File: src/rtl/pool_max_engine.sv
// 2x2 stride-2 signed max pooling over a TILE x TILE register-file tile.
// Ports: clk/nrst, start, rd_addr/rd_en/rd_data (1-cycle read), out_* stream, busy, done.
module pool_max_engine #(
    parameter int DATA_W = 16,
    parameter int TILE   = 4,
    parameter int ADDR_W = 4
) (
    input  logic              clk,
    input  logic              nrst,
    input  logic              start,
    output logic [ADDR_W-1:0] rd_addr,
    output logic              rd_en,
    input  logic [DATA_W-1:0] rd_data,
    output logic [DATA_W-1:0] out_data,
    output logic              out_valid,
    input  logic              out_ready,
    output logic              busy,
    output logic              done
);

    localparam int HALF  = TILE / 2;
    localparam int NWIN  = HALF * HALF;
    localparam int WIN_W = (NWIN > 1) ? $clog2(NWIN) : 1;

    typedef enum logic [2:0] {
        IDLE,
        FETCH,
        DRAIN,
        EMIT,
        FIN
    } state_t;

    state_t              state_q, state_d;
    logic [WIN_W-1:0]    win_q, win_d;
    logic [1:0]          elem_q, elem_d;
    logic [ADDR_W-1:0]   rd_addr_q, rd_addr_d;
    logic                rd_en_q, rd_en_d;
    logic [DATA_W-1:0]   max_q, max_d;
    logic [DATA_W-1:0]   out_data_q, out_data_d;
    logic                out_valid_q, out_valid_d;
    logic                done_q, done_d;

    logic                first;
    logic                last_win;
    logic [DATA_W-1:0]   upd;

    // Element e of window w: bit0 steps a column, bit1 steps a row.
    function automatic logic [ADDR_W-1:0] elem_addr(
        input logic [WIN_W-1:0] w,
        input logic [1:0]       e
    );
        int r;
        int c;
        int a;
        r = int'(w) / HALF;
        c = int'(w) % HALF;
        a = 2 * r * TILE + 2 * c;
        a = a + (e[1] ? TILE : 0) + (e[0] ? 1 : 0);
        return ADDR_W'(a);
    endfunction

    // rd_data arriving in FETCH with elem_q==1 is element 0 of the window.
    assign first    = (state_q == FETCH) && (elem_q == 2'd1);
    assign last_win = (win_q == WIN_W'(NWIN - 1));
    assign upd      = (first || ($signed(rd_data) > $signed(max_q)))
                      ? rd_data : max_q;

    always_comb begin
        state_d     = state_q;
        win_d       = win_q;
        elem_d      = elem_q;
        rd_addr_d   = rd_addr_q;
        rd_en_d     = rd_en_q;
        max_d       = max_q;
        out_data_d  = out_data_q;
        out_valid_d = out_valid_q;
        done_d      = 1'b0;
        unique case (state_q)
            IDLE: begin
                if (start) begin
                    state_d   = FETCH;
                    win_d     = '0;
                    elem_d    = 2'd0;
                    rd_addr_d = elem_addr('0, 2'd0);
                    rd_en_d   = 1'b1;
                end
            end
            FETCH: begin
                if (elem_q != 2'd0) begin
                    max_d = upd;
                end
                if (elem_q == 2'd3) begin
                    state_d = DRAIN;
                    rd_en_d = 1'b0;
                end else begin
                    elem_d    = elem_q + 2'd1;
                    rd_addr_d = elem_addr(win_q, elem_q + 2'd1);
                end
            end
            DRAIN: begin
                max_d       = upd;
                out_data_d  = upd;
                out_valid_d = 1'b1;
                state_d     = EMIT;
            end
            EMIT: begin
                if (out_ready) begin
                    out_valid_d = 1'b0;
                    if (last_win) begin
                        state_d = FIN;
                        done_d  = 1'b1;
                    end else begin
                        state_d   = FETCH;
                        win_d     = win_q + 1'b1;
                        elem_d    = 2'd0;
                        rd_addr_d = elem_addr(win_q + 1'b1, 2'd0);
                        rd_en_d   = 1'b1;
                    end
                end
            end
            FIN: begin
                state_d = IDLE;
            end
            default: begin
                state_d = IDLE;
            end
        endcase
    end

    always_ff @(posedge clk or negedge nrst) begin
        if (!nrst) begin
            state_q     <= IDLE;
            win_q       <= '0;
            elem_q      <= 2'd0;
            rd_addr_q   <= '0;
            rd_en_q     <= 1'b0;
            max_q       <= '0;
            out_data_q  <= '0;
            out_valid_q <= 1'b0;
            done_q      <= 1'b0;
        end else begin
            state_q     <= state_d;
            win_q       <= win_d;
            elem_q      <= elem_d;
            rd_addr_q   <= rd_addr_d;
            rd_en_q     <= rd_en_d;
            max_q       <= max_d;
            out_data_q  <= out_data_d;
            out_valid_q <= out_valid_d;
            done_q      <= done_d;
        end
    end

    assign rd_addr   = rd_addr_q;
    assign rd_en     = rd_en_q;
    assign out_data  = out_data_q;
    assign out_valid = out_valid_q;
    assign done      = done_q;
    assign busy      = (state_q != IDLE);

endmodule

File: config.mk
export PLATFORM = asap7
export DESIGN_NAME = pool_max_engine
export DESIGN_NICKNAME = d
export VERILOG_FILES = /design/src/rtl/pool_max_engine.sv
export SDC_FILE = /design/constraint.sdc
export NUM_CORES = 1
export LEC_CHECK = 0
export BUFFER_PORTS_ARGS = -buffer_cell BUFx4_ASAP7_75t_R
export CAP_MARGIN = 15
export CORE_ASPECT_RATIO = 1.4
export CORE_MARGIN = 1.2
export CORE_UTILIZATION = 31
export CORNER = BC
export DETAILED_ROUTE_END_ITERATION = 10
export SLEW_MARGIN = 20
export SYNTH_ARGS = -nofsm -noshare
export SYNTH_HDL_FRONTEND = slang
export SYNTH_SLANG_ARGS = --single-unit
File: constraint.sdc
# times in ps, capacitances in fF
create_clock -name clk -period 260 [get_ports clk]
set_input_delay 39 -clock clk [delete_from_list [all_inputs] [get_ports clk]]
set_output_delay 39 -clock clk [all_outputs]
set_load 1 [all_outputs]
==> results of run 1 <==
state kept, by name, indices dropped and copies added, names as in the netlist:
name	cells
done	1
max_q	16
out_data	16
out_valid	1
rd_addr	4
rd_en	1
state_q	3
win_q	2
layout make-up:
cell class / count / area [um2]
clock buffers: 7 / 0.7582
flip-flops and latches: 44 / 16.68
tie cells: 44 / 1.925
fillers: 681 / 79.29
multi-input cells: 196 / 21.75
repair buffers: 67 / 6.488
clock inverters: 1 / 0.08748
inverters: 47 / 2.056
well taps: 100 / 2.916
repair_timing:
| action | in CTS | in global routing |
|---|---|---|
| gates resized for setup | 0 | 1 |
| endpoints found under the hold margin | 0 | 0 |
| setup endpoints to repair | 0 | 1 |
| hold buffers | 0 | 0 |
through the flow:
| stage | power [uW] | area [um2] | hold WS [ps] | instances |
|---|---|---|---|---|
| global route | 2203 | 52.66 | 7.949 | 506 |
| floorplan | 1660 | 43.75 | 22.10 | 348 |
| detailed placement | 1969 | 51.76 | 43.24 | 498 |
| global placement | 1955 | 51.76 | 42.06 | 498 |
| finish | 2121 | 52.66 | 7.356 | 506 |
| CTS | 2129 | 52.60 | 8.235 | 506 |
kinds of logic after synthesis:
group	Yosys count	share of synthesized area (%)
AOI/OAI and AO/OA	87	25.21
and+or+nand+nor	91	19.92
DFF	44	39.83
xor gates and xnor gates	14	5.432
adders and majority gates	4	1.253
other	1	0.1045
buffers and inverters	64	8.252
critical path, delay by kind of cell (launching register included):
| family | cells | cell delay [ps] |
|---|---|---|
| flops | 1 | 50 |
| xor+xnor | 1 | 18 |
| compound gates | 3 | 100 |
| simple gates | 3 | 69 |
final timing paths:
path / start / end / slack, ps / depth (start not counted)
worst max-delay path: max_q[14] / out_data[1] / 7 / 7
worst max register to register: max_q[14] / out_data[1] / 7 / 7
worst min register to register: rd_addr[2] / rd_addr[2] / 43 / 1
min in group clk: start / state_q[0] / 15 / 2
max in group asynchronous: nrst / done / 231 / 1
worst min-delay path: nrst / out_data[9] / 7 / 1
placed cells by master (no fill, tap or decap):
cell type / n
OA22x2: 2
AOI21x1: 4
BUFx3: 24
OR4x1: 17
OR3x2: 1
MAJx2: 4
NOR2x1: 5
AND2x4: 1
OR3x1: 6
AND5x1: 3
AND4x1: 2
AO22x1: 1
AND2x2: 8
BUFx2: 1
INVx4: 1
AO21x1: 12
OAI21x1: 4
OA211x2: 20
DFFASRHQNx1: 44
OR2x2: 3
INVx1: 47
AO221x1: 3
BUFx4: 48
XOR2x1: 2
OA21x2: 23
TIEHIx1: 44
AO32x1: 2
AND3x1: 7
XOR2x2: 12
OA222x2: 16
BUFx8: 1
NAND2x1: 38
layer usage:
layer / track usage, % / vias up
M4: 1.935 / 24
M6: 0 / 0
M1: - / 1236
M2: 12.23 / 1824
M3: 13.17 / 182
M7: 0 / -
M5: 1.508 / 0
report_power, final:
| part | internal, uW | total [uW] | switching [uW] |
|---|---|---|---|
| clock network | 70.9 | 162 | 90.6 |
| registers | 454 | 552 | 97.4 |
| logic | 786 | 1410 | 622 |
| total | 1310 | 2120 | 810 |
==> results, run 1 <==
- The commonest cells after synthesis are 47 x INVx1, 44 x DFFASRHQNx1, 38 x NAND2x1, 23 x OA21x2, 20 x OA211x2.
- Setup repair after global routing left no endpoint under its margin.
- After detailed routing, the total wire length is 965 um.
- The count of final max-slew check failures was 0.
- After routing, the total negative slack on setup checks comes to 0 ps.
- Across the VDD grid, the largest voltage drop is 9.035 mV.
- The most repeated cell in the gate-level netlist after synthesis is INVx1.
- Headroom to the max-slew limit came out at 71.49%.
- The initialized floorplan defines 50 standard-cell rows.
- The post-CTS repair timing setup buffer count is 0.
- Dividing total power by cell area gives a power density of 40,280 nW/um2.
- At the worst endpoint, the arrival time is 282 ps.
- The area inside the core boundary is 131.9 um2.
- The clock transition time at the flip-flop clock pins of the worst setup and hold paths is 21 ps.
- The maximum number of pins on one net before global-route repair is 45.
- The area share of the leading cell type in the synthesized netlist is 39.83%.
- The most used flip-flop cell after synthesis is DFFASRHQNx1.
- The number of antenna diodes in the final layout is 0.
- The first TritonRoute pass finished after 4 iterations.
- In this run the top signal layer used is M5.
- The cell with the biggest individual delay on the critical path is DFFASRHQNx1.
- Timing would allow up to 3958 MHz.
- The die extent in y is 16.15 um.
- The DRC violation count after routing is 0.
- The number of hold-slack violations in the final timing report is 0.
- The wire length on M3 is 510 um.
- Wire segments on M4 add up to 77 um in the final route.
- The share of the cycle needed by the critical path after routing is 97.18%.
- The post-synthesis area per instance is 0.1373 um2.
- The synthesized netlist contains 30 unique library cells.
- Input and output buffers added on the ports amount to 43.
- The number of design-rule violations left by the first detailed-router iteration is 120.
- Clock latency on the worst-skew pair, taken at its later pin, is 43 ps.
- The worst setup path is launched from a flop.
- In this run the remaining antenna-violating nets after routing total 0.
- For this design the top-level I/O count stands at 44.
- The via count of the first global-routing pass is 3,124.
- The post-layout net count is 425.
- Sorting the synthesized cells by area gives the leading types as DFFASRHQNx1 40%, NAND2x1 7.9%, OA222x2 6.7%.
- The number of warnings issued by yosys is 1.
- The overflow left after global routing is 0.
- The worst hold-check path type is in2async.
- In the post-route analysis, the smallest setup slack over all paths is 7.338 ps.
- Once the floorplan was initialized, standard cells occupied 31.73% of the core.
- The area added between synthesis and finish is 25.77%.
- The run finished with clean final reports.
- The number of buffers created by CTS is 5.
- The total clock sinks is 44.
- The via count of the routed design is 3,266.
- The worst-margin pin slew is 91.24 ps.
- The TritonCTS clock tree is built.
- The most used cell along the critical path is AND3x1.
- The biggest area consumer among synthesized cells is DFFASRHQNx1.
- The die is 12.22 um wide.
- The worst endpoint required time is 289 ps.
- Cells fill 39.91% of the core in the end.
- The worst setup path is of the reg2reg kind.
- The minimum clock period after layout is 252.7 ps.
- The count of final setup violators is 0.
- Along the worst path, the maximum fanout reaches 16.
- Walking the worst path, the cells encountered are XOR2x1 -> AND3x1 -> AND4x1 -> AND3x1 -> AOI21x1 -> OAI21x1 -> OA222x2.
- Summed over all cells, the static leakage comes to 0.02678 uW.
- The global router's overall resource usage is 5.985%.
- The post-route netlist has 40.64% of its cells at a drive strength greater than 1.
- The worst setup timing slack at the placement stage is 2.511 ps.
- The first global-routing pass estimated 1544 um of wire.
- The H-tree was split into 2 levels.
- The mean number of vias per cell is 6.455.
- The tool flagged a number of max-cap violations equal to 0.
- Synthesis inferred 44 register bits.
- The clock root buffer is BUFx4.
- The type of destination of the critical path is a flop.
- The largest buffer count on any clock path is 2.
- The HPWL after detailed placement is 690.8 um.
- After detailed routing, the average wire length per cell comes to 1.907 um.
- The post-synthesis instance area is 41.87 um2.
- The worst stage delay on the critical path is 50 ps.
- The full die area is 197.4 um2.
- Synthesis produced a netlist whose cell count is 305.
- The clock skew is 3.206 ps.
- After synthesis, flip-flops and latches occupy 39.83% of the total area.
- The fraction of registers with async set or reset after synthesis is 100.0%.
- Routability-driven placement finished with a final weighted congestion of 0.5686.
- The detailed router put a total of 347 um of wire on M2.
Note: power is estimated with default switching activity, not from simulation.
==> run 2, diff against run 1 <==
- CORE_UTILIZATION: 31 -> 50
- PLACE_DENSITY: default -> 0.75
==> run 2 against run 1 <==
Effect of this change:
- global-route usage increased by 2.2 points
- wire length decreased by 8.2%
- clock-buffer cell count unchanged
- setup slack improved by 3.8 ps
- hold slack got worse by 3.8 ps
- total power decreased by 1.2%
- first-iteration DRC count decreased by 50%
- combinational power about the same
- register-to-register slack improved by 4 ps
- sequential power increased by 0.9%
- clock skew increased by 1.2 ps
- core utilization increased by 24 points
- largest power group unchanged
- highest routed layer unchanged
==> results, run 2 (same netlist as run 1, synthesis figures left out) <==
- The mean number of vias per cell is 6.741 (+4.4%).
- The maximum fanout along the worst path was 11 (-5).
- The number of H-tree branching levels is 2 (unchanged).
- The commonest non-fill, non-tap cell in the layout is INVx1.
- The worst stage delay on the critical path is 55 ps (+5 ps).
- The class of the most critical setup path is reg2reg.
- The total clock sinks came to 44 (unchanged).
- The die extent in y is 13.23 um (-18%).
- The minimum clock period after layout is 248.9 ps (-3.767 ps).
- The HPWL after detailed placement is 653 um (-5.5%).
- The worst setup path is launched from a flop.
- The via count of the first global-routing pass is 3,058 (-2.1%).
- The number of hold buffers added after CTS came to 0 (unchanged).
- Walking the worst path, the cells encountered are OA211x2 -> AO21x1 -> AO221x1 -> AO221x1 -> AOI21x1 -> BUFx3 -> NOR2x1 -> BUFx3 -> OA211x2.
- The setup slack on the worst flop-to-flop path came to 11 ps (+4 ps).
- The number of violations of the max-capacitance limit was 0 (unchanged).
- The worst setup path is captured at a flop.
- The number of hold-slack violations in the final timing report is 0 (unchanged).
- The top-level port count is 44 (unchanged).
- The flow ran to the end, and the final reports show no timing, DRC or antenna violations.
- The arrival time reported for the critical path endpoint is 288 ps (+6 ps).
- The overall routed net length is 886 um (-8.2%).
- The overflow left after global routing was 0 (unchanged).
- The library cells used most frequently in the layout, excluding fill and tap cells, are 47 x INVx1, 44 x DFFASRHQNx1, 44 x TIEHIx1.
- The area added between synthesis and finish is 23.68%.
- The aggregate negative setup slack is 0 ps (unchanged).
- The worst-case reg-to-reg path depth is 9 (+2).
- The worst hold slack across all endpoints is 3.550 ps (-3.806 ps).
- The final instance count without filler cells is 483 (-4.5%).
- TritonCTS built the clock tree.
- The post-cts repair resize count is 0 (unchanged).
- Setup repair after global routing left no endpoint under its margin.
- The count of final max-slew check failures is 0 (unchanged).
- The number of buffers created by CTS is 5 (unchanged).
- The number of cells in the design after placement is 476 (-4.4%).
- The global router's overall resource usage is 8.224% (+2.2 points).
- The number of design-rule violations left by the first detailed-router iteration is 60 (-50%).
- The count of final setup violators is 0 (unchanged).
- The area inside the core boundary was 80.74 um2 (-39%).
- In this run the critical register-to-register path is launched from max_q[9].
- The achievable clock frequency is 4018 MHz (+1.5%).
- The initial core utilization is 51.86% (+20 points).
- The maximum number of pins on one net before global-route repair is 45 (unchanged).
- The power density over the cells was 40,470 nW/um2 (+0.46%).
- The clock skew is 4.404 ps (+1.198 ps).
- The first-pass iteration count of the detailed router is 4 (unchanged).
- The number of buffers added on ports was 43 (unchanged).
- The average wire per standard cell is 1.834 um (-3.8%).
- The worst hold-check path type is in2async.
- The routability-driven placement congestion ratio is 0.5730 (+0.77%).
- The number of placement rows is 39 (-22%).
- The first-pass GRT wire length is 1443 um (-6.5%).
- The share of final-layout standard cells stronger than drive strength 1 is 40.49% (-0.15 points).
- The DRC violation count after routing was 0 (unchanged).
- The cell with the biggest individual delay on the critical path is DFFASRHQNx1.
- The share of the core filled with cells in the final layout is 64.14% (+24 points).
- The post-CTS repair timing setup buffer count is 0 (unchanged).
- The die extent in x is 10.13 um (-17%).
- The leakage power total is 0.02659 uW (-0.69%).
- The number of antenna repair diodes was 0 (unchanged).
- The worst endpoint required time is 299 ps (+10 ps).
- The post-layout net count is 425 (unchanged).
- The worst-margin pin slew is 111.8 ps (+20.59 ps).
- The full die area is 134.1 um2 (-32%).
- The number of nets with antenna violations after detailed routing is 0 (unchanged).
- The via count of the routed design came to 3,256 (-0.31%).
- The tightest slew margin relative to the limit is 65.05% (-6.4 points).
- The clock root buffer is BUFx2.
- In this run the critical register-to-register path is captured at max_q[2].
- The share of the cycle needed by the critical path after routing is 95.73% (-1.4 points).
- The worst IR drop on VDD was 9.209 mV (+1.9%).
- The largest buffer count on any clock path is 2 (unchanged).
- The later-pin clock latency in the skew report was 42 ps (-2 ps).
- The clock transition time at the flip-flop clock pins of the worst setup and hold paths came to 29 ps (+8 ps).
run 2: cell types whose count changed in the layout (fill, tap and decap cells not counted), sizes merged:
cell  previous run  this run
INV             48        47
run 2: per-layer routing:
layer,track usage [%],part of all wire [%],wire length [um],vias to the layer above
M1,-,-,-,1234
M2,16.89,33,295,1786
M3,18.09,54,482,204
M4,2.123,8.9,79,32
M5,2.589,3.3,29,0
M6,0,0,0,0
M7,0,0,0,-
run 2: worst max-delay path by stage:
stage                start            to  slack, ps  depth (start not counted)
2_1_floorplan     max_q[9]  out_data[10]          8                          8
3_3_place_gp   rd_data[11]   out_data[8]         10                         10
3_5_place_dp   rd_data[11]   out_data[8]          7                         10
4_1_cts           max_q[9]      max_q[2]         13                          9
5_1_grt           max_q[9]      max_q[2]          4                          9
6_report          max_q[9]      max_q[2]         11                          9
run 2: through the flow:
| stage | cell area (um2) | power (uW) | setup WS, ps |
|---|---|---|---|
| floorplan | 43.75 | 1660 | 8.366 |
| global placement | 51.12 | 1946 | 9.555 |
| detailed placement | 51.12 | 1963 | 6.719 |
| CTS | 51.79 | 2099 | 12.76 |
| global route | 51.79 | 2168 | 4.049 |
| finish | 51.79 | 2096 | 11.11 |
run 2: report_power, final:
group	internal [uW]	switching [uW]	total (uW)
sequential	454	102	557
clock	57.1	83.5	141
combinational	788	611	1400
total	1300	797	2100
run 2: final cells by class:
class / count / area [um2]
Clock buffer: 7 / 0.6707
Fill cell: 468 / 28.96
Inverter: 47 / 2.056
Multi-Input combinational cell: 196 / 21.70
Sequential cell: 44 / 16.68
Tap cell: 78 / 2.274
Tie cell: 44 / 1.925
Timing Repair Buffer: 67 / 6.488
run 2: worst max-delay path, delay by kind of cell, from the launching register on:
kind / cells / cell delay [ps]
buffers and inverters: 2 / 41
AND/OR/NAND/NOR: 1 / 9
flip-flops: 1 / 55
AO/OA/AOI/OAI: 6 / 138
==> run 3, diff against run 2 <==
- clock period: 260 -> 199 ps (I/O delays scaled with it)
==> run 3 against run 2 <==
Effect of this change:
- the flow now finishes with violations (negative hold slack, negative setup slack)
- non-clock buffer count increased by 44
- critical path depth decreased by 1
- flip-flop and latch count unchanged
- largest power group unchanged
==> results, run 3 (same netlist as run 1, synthesis figures left out) <==
- The run finished, with violations left.
- The final reports fail on negative hold slack, negative setup slack.
- The maximum number of pins on one net before global-route repair was 45 (unchanged).
- The DRC violation count after routing is 0 (unchanged).
- The share of final-layout standard cells stronger than drive strength 1 is 46.67% (+6.2 points).
- The number of H-tree branching levels is 2 (unchanged).
- The worst hold slack across all endpoints is -2.361 ps (-5.911 ps).
- Compared with the post-synthesis result, the final layout area differs by 34.16%.
- The HPWL after detailed placement came to 672.2 um (+2.9%).
- The total clock sinks is 44 (unchanged).
- The top-level port count came to 44 (unchanged).
- The first-pass iteration count of the detailed router came to 4 (unchanged).
- The clock transition time at the flip-flop clock pins of the worst setup and hold paths is 32 ps (+3 ps).
- CTS placed an instance of BUFx2 at the clock tree root.
- The overflow left after global routing is 0 (unchanged).
- The number of placement rows is 39 (unchanged).
- The worst stage delay on the critical path was 52 ps (-3 ps).
- The post-layout net count was 469 (+10%).
- TritonCTS built the clock tree.
- The min-delay analysis places its worst path in the category in2async.
- The final instance count without filler cells is 528 (+9.3%).
- The worst IR drop on VDD is 13.31 mV (+44%).
- The number of antenna repair diodes was 0 (unchanged).
- The number of buffers and inverters on the critical path was 1 (-1).
- Setup repair after global routing could not meet its margin everywhere.
- The commonest non-fill, non-tap cell in the layout is BUFx3.
- The global router's overall resource usage came to 8.518% (+0.29 points).
- The class of the most critical setup path is reg2reg.
- The worst endpoint required time is 239 ps (-60 ps).
- The largest buffer count on any clock path is 2 (unchanged).
- The most used cell along the critical path is AND3x1.
- The worst setup timing slack at the placement stage is -37.13 ps (-43.85 ps).
- The die extent in y is 13.23 um (unchanged).
- The mean number of vias per cell is 6.604 (-2.0%).
- The power density over the cells is 52,320 nW/um2 (+29%).
- The leakage power total is 0.03067 uW (+15%).
- The clock skew came to 4.020 ps (-0.3841 ps).
- The signal on the critical path passes through XOR2x1 -> AND3x1 -> AND4x1 -> AND3x1 -> AOI21x1 -> BUFx3 -> OR4x1 -> OA211x2.
- The count of final setup violators was 32 (+32).
- The type of destination of the critical path is a flop.
- The number of nets with antenna violations after detailed routing is 0 (unchanged).
- The number of cells in the design after placement is 515 (+8.2%).
- The share of the cycle needed by the critical path after routing was 121.9% (+26 points).
- The via count of the routed design is 3,487 (+7.1%).
- The initial core utilization is 51.86% (unchanged).
- The number of hold-slack violations in the final timing report was 4 (+4).
- The number of violations of the max-capacitance limit came to 0 (unchanged).
- The tightest slew margin relative to the limit is 56.45% (-8.6 points).
- The first-pass GRT wire length came to 1502 um (+4.1%).
- The minimum clock period after layout was 242.5 ps (-6.400 ps).
- The worst-margin pin slew is 139.4 ps (+27.53 ps).
- The number of buffers added on ports is 43 (unchanged).
- The filler cell count in the final layout was 433 (-7.5%).
- The worst setup margin is -43.49 ps (-54.60 ps).
- The number of buffers created by CTS came to 5 (unchanged).
- The routability-driven placement congestion ratio is 0.5689 (-0.72%).
- The achievable clock frequency is 4124 MHz (+2.6%).
- The maximum fanout along the worst path is 16 (+5).
- The later-pin clock latency in the skew report came to 42 ps (about the same).
- The number of design-rule violations left by the first detailed-router iteration is 75 (+25%).
- The library cells used most frequently in the layout, excluding fill and tap cells, are 59 x BUFx3, 47 x INVx1, 44 x DFFASRHQNx1, 44 x TIEHIx1, 43 x BUFx4.
- The total power consumption of the routed design came to 2939 uW (+40%).
- The top cell family by delay on the critical path is simple AND/OR/NAND/NOR gates.
- The die extent in x came to 10.13 um (unchanged).
- The arrival time reported for the critical path endpoint came to 282 ps (-6 ps).
- The average wire per standard cell came to 1.727 um (-5.8%).
- The count of final max-slew check failures is 0 (unchanged).
- The overall routed net length is 912 um (+2.9%).
- The full die area is 134.1 um2 (unchanged).
- On the critical path, the stage with the largest delay is an instance of DFFASRHQNx1.
- The launching element type of the critical path is a flop.
- The via count of the first global-routing pass is 3,265 (+6.8%).
- The area inside the core boundary is 80.74 um2 (unchanged).
## run 3: cell count changes in the layout (fill, tap and decap cells not counted)
cell    previous run  this run
OR3x1              6         5
INVx3              0         1
BUFx6f             0         8
BUFx2              6         7
BUFx3             24        59
OR3x2              1         2
## run 3: timing repair
action	in CTS	in global routing
hold buffers	1	0
setup endpoints to repair	32	32
pin swaps	1	4
resized for setup	2	0
endpoints found under the hold margin	8	0
setup buffers	2	2
## run 3: metrics by stage
step / instance area (um2) / setup TNS, ps / util (%)
6_report: 56.18 / -1278 / 69.57
5_1_grt: 56.18 / -1449 / 69.57
4_1_cts: 56.00 / -1216 / 69.36
3_5_place_dp: 54.95 / -1134 / 68.06
3_3_place_gp: 54.95 / -1069 / 68.06
2_1_floorplan: 43.81 / -1339 / -
## run 3: layout make-up
cell class	count	area, um2	area share, %
Clock buffer	7	0.6707	1.194
Clock inverter	1	0.07290	0.1298
Inverter	47	2.056	3.659
Multi-Input combinational cell	196	21.71	38.65
Sequential cell	44	16.68	29.69
Tap cell	78	2.274	4.049
Tie cell	44	1.925	3.426
Timing Repair Buffer	111	10.79	19.21
## run 3: per-layer routing
layer  vias to the layer above  global-route usage (%)  wire length [um]
M6                           0                       0                 0
M7                           -                       0                 0
M1                        1322                       -                 -
M4                          32                   2.308                95
M3                         239                   18.34               484
M5                           0                   2.620                28
M2                        1894                   17.93               304
## run 3: worst paths after layout
| path | cells after the start | from | end | slack [ps] |
|---|---|---|---|---|
| worst max-delay path | 8 | max_q[14] | max_q[0] | -43 |
| worst min-delay path | 2 | nrst | max_q[5] | -2 |
| worst max register to register | 8 | max_q[14] | max_q[0] | -43 |
| worst min register to register | 1 | rd_addr[2] | rd_addr[2] | 42 |
| max in group asynchronous | 2 | nrst | max_q[3] | 151 |
| min in group clk | 2 | start | state_q[0] | 5 |
## run 3: where the power goes
| group | internal, uW | leakage, uW | switching, uW |
|---|---|---|---|
| registers | 594 | 0.00518 | 108 |
| logic | 1180 | 0.0250 | 862 |
| clock network | 77.6 | 0.000538 | 115 |
